**src/rtl/shift_sequencer.sv**
```systemverilog
// Multi-cycle shift controller: feeds an operand through a single-step shift unit
// once per clock until the requested amount is used up, then reports the result.
//
// state | meaning
// IDLE  | ready for a command; result/err hold the last outcome
// RUN   | one shift_unit step per edge, count tracks remaining steps
// DONE  | one-cycle done pulse, result/err valid
module shift_sequencer #(
  parameter int DATA_WIDTH = 32,
  parameter int AMT_WIDTH  = 4
) (
  input  logic                  clk,
  input  logic                  rst,
  input  logic                  start,
  output logic                  ready,
  input  logic [DATA_WIDTH-1:0] cmd_data,
  input  logic [2:0]            cmd_op,
  input  logic [AMT_WIDTH-1:0]  cmd_amount,
  output logic [DATA_WIDTH-1:0] shift_in,
  output logic [2:0]            shift_lines,
  input  logic [DATA_WIDTH-1:0] shift_out,
  output logic [DATA_WIDTH-1:0] result,
  output logic                  done,
  output logic                  err
);

  typedef enum logic [1:0] {
    IDLE = 2'd0,
    RUN  = 2'd1,
    DONE = 2'd2
  } state_t;

  state_t                 state;
  logic [DATA_WIDTH-1:0]  work;
  logic [2:0]             op;
  logic [AMT_WIDTH-1:0]   count;

  assign shift_in    = work;
  assign shift_lines = op;

  always_ff @(posedge clk) begin
    if (rst) begin
      state  <= IDLE;
      ready  <= 1'b1;
      done   <= 1'b0;
      err    <= 1'b0;
      result <= '0;
      work   <= '0;
      op     <= 3'd0;
      count  <= '0;
    end else begin
      done <= 1'b0;
      case (state)
        IDLE: begin
          if (start && ready) begin
            work  <= cmd_data;
            op    <= cmd_op;
            count <= cmd_amount;
            err   <= 1'b0;
            ready <= 1'b0;
            if (cmd_op == 3'd6 || cmd_op == 3'd7) begin
              err    <= 1'b1;
              result <= cmd_data;
              done   <= 1'b1;
              state  <= DONE;
            end else if (cmd_amount == '0) begin
              result <= cmd_data;
              done   <= 1'b1;
              state  <= DONE;
            end else begin
              state <= RUN;
            end
          end
        end
        RUN: begin
          work  <= shift_out;
          count <= count - AMT_WIDTH'(1);
          // Leaving on the last step means count never wraps below zero.
          if (count == AMT_WIDTH'(1)) begin
            result <= shift_out;
            done   <= 1'b1;
            state  <= DONE;
          end
        end
        DONE: begin
          ready <= 1'b1;
          state <= IDLE;
        end
        default: begin
          ready <= 1'b1;
          state <= IDLE;
        end
      endcase
    end
  end

endmodule
```
**config.mk**
```make
export PLATFORM = ihp-sg13g2
export DESIGN_NAME = shift_sequencer
export DESIGN_NICKNAME = d
export VERILOG_FILES = /design/src/rtl/shift_sequencer.sv
export SDC_FILE = /design/constraint.sdc
export NUM_CORES = 1
export LEC_CHECK = 0
export ABC_AREA = 1
export BUFFER_PORTS_ARGS = -buffer_cell sg13g2_buf_2
export CAP_MARGIN = 25
export CELL_PAD_IN_SITES_DETAIL_PLACEMENT = 1
export CELL_PAD_IN_SITES_GLOBAL_PLACEMENT = 1
export CORE_ASPECT_RATIO = 0.8
export CORE_MARGIN = 24
export CORE_UTILIZATION = 39
export CTS_CLUSTER_DIAMETER = 40
export CTS_CLUSTER_SIZE = 6
export DETAILED_ROUTE_END_ITERATION = 8
export GPL_TIMING_DRIVEN = 0
export PLACE_DENSITY = 0.89
export SLEW_MARGIN = 10
export SYNTH_ARGS = -nofsm -noshare
export SYNTH_HDL_FRONTEND = slang
export SYNTH_SLANG_ARGS = --single-unit
```
**constraint.sdc**
```tcl
create_clock -name clk -period 1.4 [get_ports clk]
set_input_delay 0.14 -clock clk [delete_from_list [all_inputs] [get_ports clk]]
set_output_delay 0.14 -clock clk [all_outputs]
set_load 0.05 [all_outputs]
```
==> impl_results.md, run 1 <==
- Status: complete, but fails checks
- Failing checks: max-fanout violations
- TAP cells: 0
- Worst-path clk slew: 30 ps
- Die W: 198 µm
- Top cells by count, synth: 76 x dfrbpq_1, 75 x nand2_1, 72 x o21ai_1
- Worst EP arrival: 1480 ps
- Share of layout cells above drive strength 1: 25.1%
- Setup Skew: 12.1 ps
- Synth top area cells: dfrbpq_1 53%, o21ai_1 9.3%, nand2_1 7.8%
- Tcrit/Tclk final: 93.1%
- Post-synthesis sequential area ratio: 53.1%
- Non-filler cells, final: 749
- Initial antenna violation count: 0
- Drt via density: 5.24
- Power per Cell Area: 726 mW/mm²
- CTS tree: built
- # clock sinks: 76
- DR pass1 iterations: 4
- Die Area: 0.0333 mm²
- Diodes inserted: 0
- Gp weighted congestion: 0.593
- First-pass GRT wire length: 31900 µm
- Syn avg cell area: 14.8 µm²
- Buffers & Inverters on Critical Path: 7
- Dpl cells: 720
- DRT iter0 DRCs: 182
- FMAX: 0.767 GHz
- Max IR drop VDD: 16.6 mV
- Hold Path Stages: 3
- Count of state elements after synthesis: 76
- Final setup viols: 0
- Hold Fails Final Rpt: 0
- Clock Path Buffers: 2
- WL/cell: 29.0 µm
- Top-count cell post-synth: dfrbpq_1
- Num ports: 144
- CP Class: flip-flop to flip-flop
- Syn-to-layout area delta: 41.9%
- Leading area contributor after synthesis: dfrbpq_1
- Core area: 0.0175 mm²
- I/O Buffers: 142
- Final Core Density: 56.7%
- Critical Path Sink: result[30]$_SDFFE_PP0P_
- Largest net degree at the start of global routing: 17
- Total CTS buffers: 17
- # DRC: 0
- Routed wire length: 21700 µm
- Core Rows: 31
- CP Data Required Time: 1580 ps
- Worst reg2reg path depth: 12
- Minimum clock period after layout: 1300 ps
- Crit-path cells: inv_1 -> nand2_2 -> buf_8 -> inv_2 -> nand3_1 -> buf_4 -> nand2_2 -> buf_2 -> buf_8 -> buf_4 -> nand2b_1 -> nor2b_1
- Worst Setup End Kind: flip-flop
- Area fraction of the dominant cell type after synthesis: 53.1%
- Worst hold path type: input port to flip-flop
- Nets: 821
- Hold buffer count at CTS: 0
- CP startpoint: state[1]$_SDFFE_PP0P_
- Synth Cell Area: 0.00702 mm²
- Tot Pwr: 7220 µW
- Max-fanout violation count: 1
- Worst-Skew Late Latency: 300 ps
- DIE HEIGHT: 168 µm
- Fill cell count: 1250
- Post-Synthesis Cells: 473
- GR Overflow Total: 0
- Yosys cell types: 20
- LEAKAGE: 0.466 µW
- Starting Density: 40.0%
- Max_cap viols: 0
- Most used flip-flop cell after synthesis: dfrbpq_1
- Max Slew Vio Count: 0
- Multi-input gate area: 0.00271 mm²
- CP max-delay cell: dfrbpq_2
- CP Max Fanout: 8
- Post-DP HPWL: 17600 µm
- Clock Tree Root: buf_8
- Delay-heaviest family, CP: buffers and inverters
- Post-route ant nets: 0
- Critical Path Stages: 12
- Vias in the first global route: 4230
- Max incr delay on CP: 200 ps
- R2r startpoint: state[1]$_SDFFE_PP0P_
- Via count: 3927
- Worst Tran Pin Value: 233 ps
- Flop2flop setup slack: 100 ps
- Gr usage total: 8.64%
- Relative slew slack: 90.7%
- Sequential Area: 0.00372 mm²
- H-tree depth: 4
- Crit path launch type: flip-flop
- Synth warnings: 1
- FF-to-FF End: result[30]$_SDFFE_PP0P_
metal layers:
| layer | GRT usage (%) | vias up | wire length, µm |
|---|---|---|---|
| Metal3 | 14.1 | 61 | 9800 |
| Metal2 | 21.2 | 1809 | 11600 |
| Metal4 | 0.0133 | 4 | 296 |
| Metal5 | 0 | - | 17 |
| Metal1 | - | 2053 | - |
report_power, final:
part	total, µW	switching (µW)	internal, µW
clock	2460	744	1720
sequential	3370	97.1	3270
combinational	1400	955	442
total	7220	1800	5430
tightest hold or removal path: cells and delay by family:
kind | cells | cell delay, ps
compound gates | 1 | 60
buf+inv | 2 | 90
cells by family (layout without fill, tap and decap cells):
family,after synthesis,after routing,share of synthesized area [%]
flip-flops,76,76,53.1
AO/OA/AOI/OAI,119,119,15.4
other,1,76,0.103
AND/OR/NAND/NOR,192,192,22.9
buffers and inverters,84,285,8.33
XOR/XNOR,1,1,0.207
worst min path at each step:
stage	from	to	slack (ps)
3_3_place_gp	shift_in[31]$_SDFFE_PP0P_	shift_in[31]$_SDFFE_PP0P_	280
4_1_cts	cmd_op[0]	shift_lines[0]$_SDFFE_PP0P_	10
3_5_place_dp	shift_lines[2]$_SDFFE_PP0P_	shift_lines[2]$_SDFFE_PP0P_	280
2_1_floorplan	cmd_op[0]	shift_lines[0]$_SDFFE_PP0P_	240
5_1_grt	cmd_op[2]	shift_lines[2]$_SDFFE_PP0P_	20
6_report	cmd_op[0]	shift_lines[0]$_SDFFE_PP0P_	40
cell type report:
class | instances | share of cell area, %
Tie cell | 76 | 5.54
Inverter | 51 | 2.81
Buffer | 33 | 3.26
Timing Repair Buffer | 180 | 16.0
Clock buffer | 17 | 7.53
Clock inverter | 4 | 0.219
Sequential cell | 76 | 37.4
Multi-Input combinational cell | 312 | 27.2
state kept, by name, indices dropped and copies added (netlist names):
signal and cells:
count 4, state 2, shift_in 32, shift_lines 3, ready 1, done 1
result 32, err 1
repair_timing:
| action | 4_1_cts | 5_1_grt |
|---|---|---|
| setup endpoints to repair | 47 | 45 |
| resized for setup | 5 | 11 |
| cloned | 0 | 0 |
| endpoints found under the hold margin | 0 | 0 |
| pin swaps | 2 | 1 |
| setup buffers | 6 | 2 |
stage by stage:
step	TNS (ps)	hold slack (ps)	setup WS (ps)	instance area [µm²]
2_1_floorplan	0	240	253	7560
3_3_place_gp	0	276	159	8850
3_5_place_dp	-1240	282	-105	9070
4_1_cts	0	14.3	18.6	9900
5_1_grt	-28.5	23.6	-18.8	9950
6_report	0	40.2	96.3	9950
layout by cell type (no fill, tap or decap):
cell	count
a21o_1	1
a21oi_1	45
a21oi_2	1
buf_1	50
buf_16	16
buf_2	156
buf_4	3
buf_8	5
dfrbpq_1	75
dfrbpq_2	1
inv_1	54
inv_2	1
nand2_1	74
nand2_2	4
nand2b_1	33
nand3_1	35
nand3b_1	1
nor2_1	10
nor2b_1	33
nor3_1	1
nor3_2	1
o21ai_1	72
tiehi	76
xor2_1	1
No activity file was read; power rests on OpenSTA's default activity.
==> run 2, diff against run 1 <==
Settings changed: CORE_UTILIZATION 39 to 30, CTS_CLUSTER_DIAMETER 40 to default, PLACE_DENSITY 0.89 to 0.72.
==> run 2 against run 1 <==
The flow still finishes with violations (max-fanout violations). Sequential power is essentially flat. Sequential cell count is the same. Cell area shrank 0.35%. Global-route usage shrank 1.5 points. Cell count shrank 0.40%. First-iteration DRC count shrank 21%. Wire length shrank 0.96%. Clock-buffer cell count is the same. Worst hold slack lost 25 ps. Via count shrank 3.0%.
==> impl_results.md, run 2 (synthesized netlist as in run 1, its figures left out) <==
- Status: complete, but fails checks (unchanged)
- Failing checks: max-fanout violations (unchanged)
- FMAX: 0.785 GHz (was 0.767 GHz)
- Worst-path clk slew: 30 ps (about the same)
- Worst Setup End Kind: flip-flop (unchanged)
- CP Max Fanout: 8 (unchanged)
- CP Data Required Time: 1560 ps (was 1580 ps)
- Gp weighted congestion: 0.583 (was 0.593)
- Clock Path Buffers: 2 (unchanged)
- Non-filler cells, final: 746 (was 749)
- Minimum clock period after layout: 1270 ps (was 1300 ps)
- WL Metal4: 127 µm (was 296 µm)
- TAP cells: 0 (unchanged)
- Core area: 0.0226 mm² (was 0.0175 mm²)
- Worst Min Path Start: cmd_op[0] (unchanged)
- DR pass1 iterations: 4 (unchanged)
- Vias in the first global route: 4138 (was 4230)
- CTS tree: built (unchanged)
- # DRC: 0 (unchanged)
- Clock network power share: 34.3% (was 34.1%)
- Dpl cells: 720 (unchanged)
- Combinational power share: 19.1% (was 19.3%)
- Final setup viols: 0 (unchanged)
- Via count: 3808 (was 3927)
- Largest net degree at the start of global routing: 17 (unchanged)
- Crit path launch type: flip-flop (unchanged)
- Max IR drop VDD: 7.26 mV (was 16.6 mV)
- Wl on Metal2: 11200 µm (was 11600 µm)
- Hold buffer count at CTS: 0 (unchanged)
- CP Class: flip-flop to flip-flop (unchanged)
- Fill cell count: 1692 (was 1250)
- First-pass GRT wire length: 31600 µm (was 31900 µm)
- Routed wire length: 21500 µm (was 21700 µm)
- DRT iter0 DRCs: 144 (was 182)
- Gr usage total: 7.17% (was 8.64%)
- Diodes inserted: 0 (unchanged)
- CP startpoint: state[0]$_SDFFE_PP0P_ (was state[1]$_SDFFE_PP0P_)
- RSZ-0062 raised after global routing: no
- # clock sinks: 76 (unchanged)
- Hold Fails Final Rpt: 0 (unchanged)
- Buffers & Inverters on Critical Path: 5 (was 7)
- Commonest cells after routing, fill and taps aside: 156 x buf_2, 76 x tiehi, 75 x nand2_1, 75 x dfrbpq_1, 72 x o21ai_1 (was 156 x buf_2, 76 x tiehi, 75 x dfrbpq_1)
- Dpl ws: -127 ps (was -105 ps)
- Nets: 818 (was 821)
- Tcrit/Tclk final: 91.0% (was 93.1%)
- Max layer used: Metal4 (was Metal5)
- Worst EP arrival: 1430 ps (was 1480 ps)
- I/O Buffers: 142 (unchanged)
- Delay-heaviest family, CP: buffers and inverters (unchanged)
- Core Rows: 35 (was 31)
- Max Slew Vio Count: 0 (unchanged)
- Max incr delay on CP: 210 ps (was 200 ps)
- Routed wl Metal3: 10200 µm (was 9800 µm)
- Die Area: 0.0405 mm² (was 0.0333 mm²)
- GR Overflow Total: 0 (unchanged)
- Crit-path cells: inv_1 -> a21oi_2 -> buf_2 -> buf_4 -> buf_1 -> buf_1 -> a21oi_1 (was inv_1 -> nand2_2 -> buf_8 -> inv_2 -> nand3_1 -> buf_4 -> nand2_2 -> buf_2 -> buf_8 -> buf_4 -> nand2b_1 -> nor2b_1)
- Psw: 1780 µW (was 1800 µW)
- CP max-delay cell: dfrbpq_1 (was dfrbpq_2)
- Share of layout cells above drive strength 1: 25.1% (about the same)
- Relative slew slack: 91.1% (was 90.7%)
- Post-route ant nets: 0 (unchanged)
- Reg power frac: 46.6% (about the same)
- Flop2flop setup slack: 130 ps (was 100 ps)
- Total CTS buffers: 17 (unchanged)
- Max-fanout violation count: 1 (unchanged)
- Worst-Skew Late Latency: 290 ps (was 300 ps)
- Num ports: 144 (unchanged)
- Switching share of power: 24.7% (was 24.9%)
- Clock Tree Root: buf_8 (unchanged)
- Post-DP HPWL: 18000 µm (was 17600 µm)
- Syn-to-layout area delta: 41.4% (was 41.9%)
- WL/cell: 28.8 µm (was 29.0 µm)
- LEAKAGE: 0.776 µW (was 0.466 µW)
- Drt via density: 5.10 (was 5.24)
- H-tree depth: 4 (unchanged)
- R2r startpoint: state[0]$_SDFFE_PP0P_ (was state[1]$_SDFFE_PP0P_)
- Max_cap viols: 0 (unchanged)
- Final worst-path setup slack: 126 ps (was 96.3 ps)
- Setup Skew: 2.72 ps (was 12.1 ps)
- Die W: 219 µm (was 198 µm)
- Worst Tran Pin Value: 223 ps (was 233 ps)
- Worst hold path type: input port to flip-flop (unchanged)
- Most common cell after layout, fill and taps aside: buf_2 (unchanged)
- Initial antenna violation count: 0 (unchanged)
- Starting Density: 31.0% (was 40.0%)
- Critical Path Most Common Cell: buf_1
- Internal Power: 5420 µW (was 5430 µW)
- Power per Cell Area: 726 mW/mm² (about the same)
- DIE HEIGHT: 185 µm (was 168 µm)
## run 2: cell types whose count changed in the layout (fill, tap and decap cells not counted), sizes merged
cell / previous run / this run
buf: 230 / 227
## run 2: timing repair
item,CTS,global route
setup endpoints to repair,47,49
resized for setup,4,10
pin swaps,2,2
setup buffers,3,2
## run 2: worst reg2reg max path, stage delays in order (launching register included)
cell	delay, ps
dfrbpq_1	210
inv_1	100
a21oi_2	120
buf_2	140
buf_4	140
buf_1	120
buf_1	200
a21oi_1	120
## run 2: layer usage
metal	vias up	GRT usage, %
Metal4	0	0.0550
Metal5	-	0
Metal2	1735	16.9
Metal3	26	12.3
Metal1	2047	-
## run 2: final timing paths
check	end	cells after the start
worst max-delay path	shift_in[12]$_SDFFE_PP0P_	7
worst min-delay path	shift_lines[0]$_SDFFE_PP0P_	3
worst max register to register	shift_in[12]$_SDFFE_PP0P_	7
worst min register to register	shift_in[28]$_SDFFE_PP0P_	2
## run 2: power groups by stage
stage,logic (µW),registers [µW],clock network (µW)
2_1_floorplan,485,3750,0
6_report,1380,3360,2470
4_1_cts,1380,3360,2510
3_5_place_dp,1370,3380,0
3_3_place_gp,1300,3370,0
5_1_grt,1510,3380,2600
## run 2: cell type report
| type | instances | area [µm²] | area share [%] |
|---|---|---|---|
| Buffer | 33 | 316 | 3.18 |
| Clock buffer | 17 | 749 | 7.55 |
| Clock inverter | 4 | 21.8 | 0.219 |
| Inverter | 51 | 279 | 2.82 |
| Multi-Input combinational cell | 312 | 2710 | 27.3 |
| Sequential cell | 76 | 3720 | 37.6 |
| Tie cell | 76 | 552 | 5.56 |
| Timing Repair Buffer | 177 | 1570 | 15.8 |
## run 2: stage by stage
stage	TNS, ps	total power, µW	util [%]	area, µm²	hold slack [ps]
2_1_floorplan	0	4230	-	7560	240
3_3_place_gp	0	4670	39.1	8850	279
3_5_place_dp	-1950	4750	40.1	9070	282
4_1_cts	0	7250	43.7	9870	4.78
5_1_grt	0	7490	43.9	9920	3.63
6_report	0	7210	43.9	9920	15.6
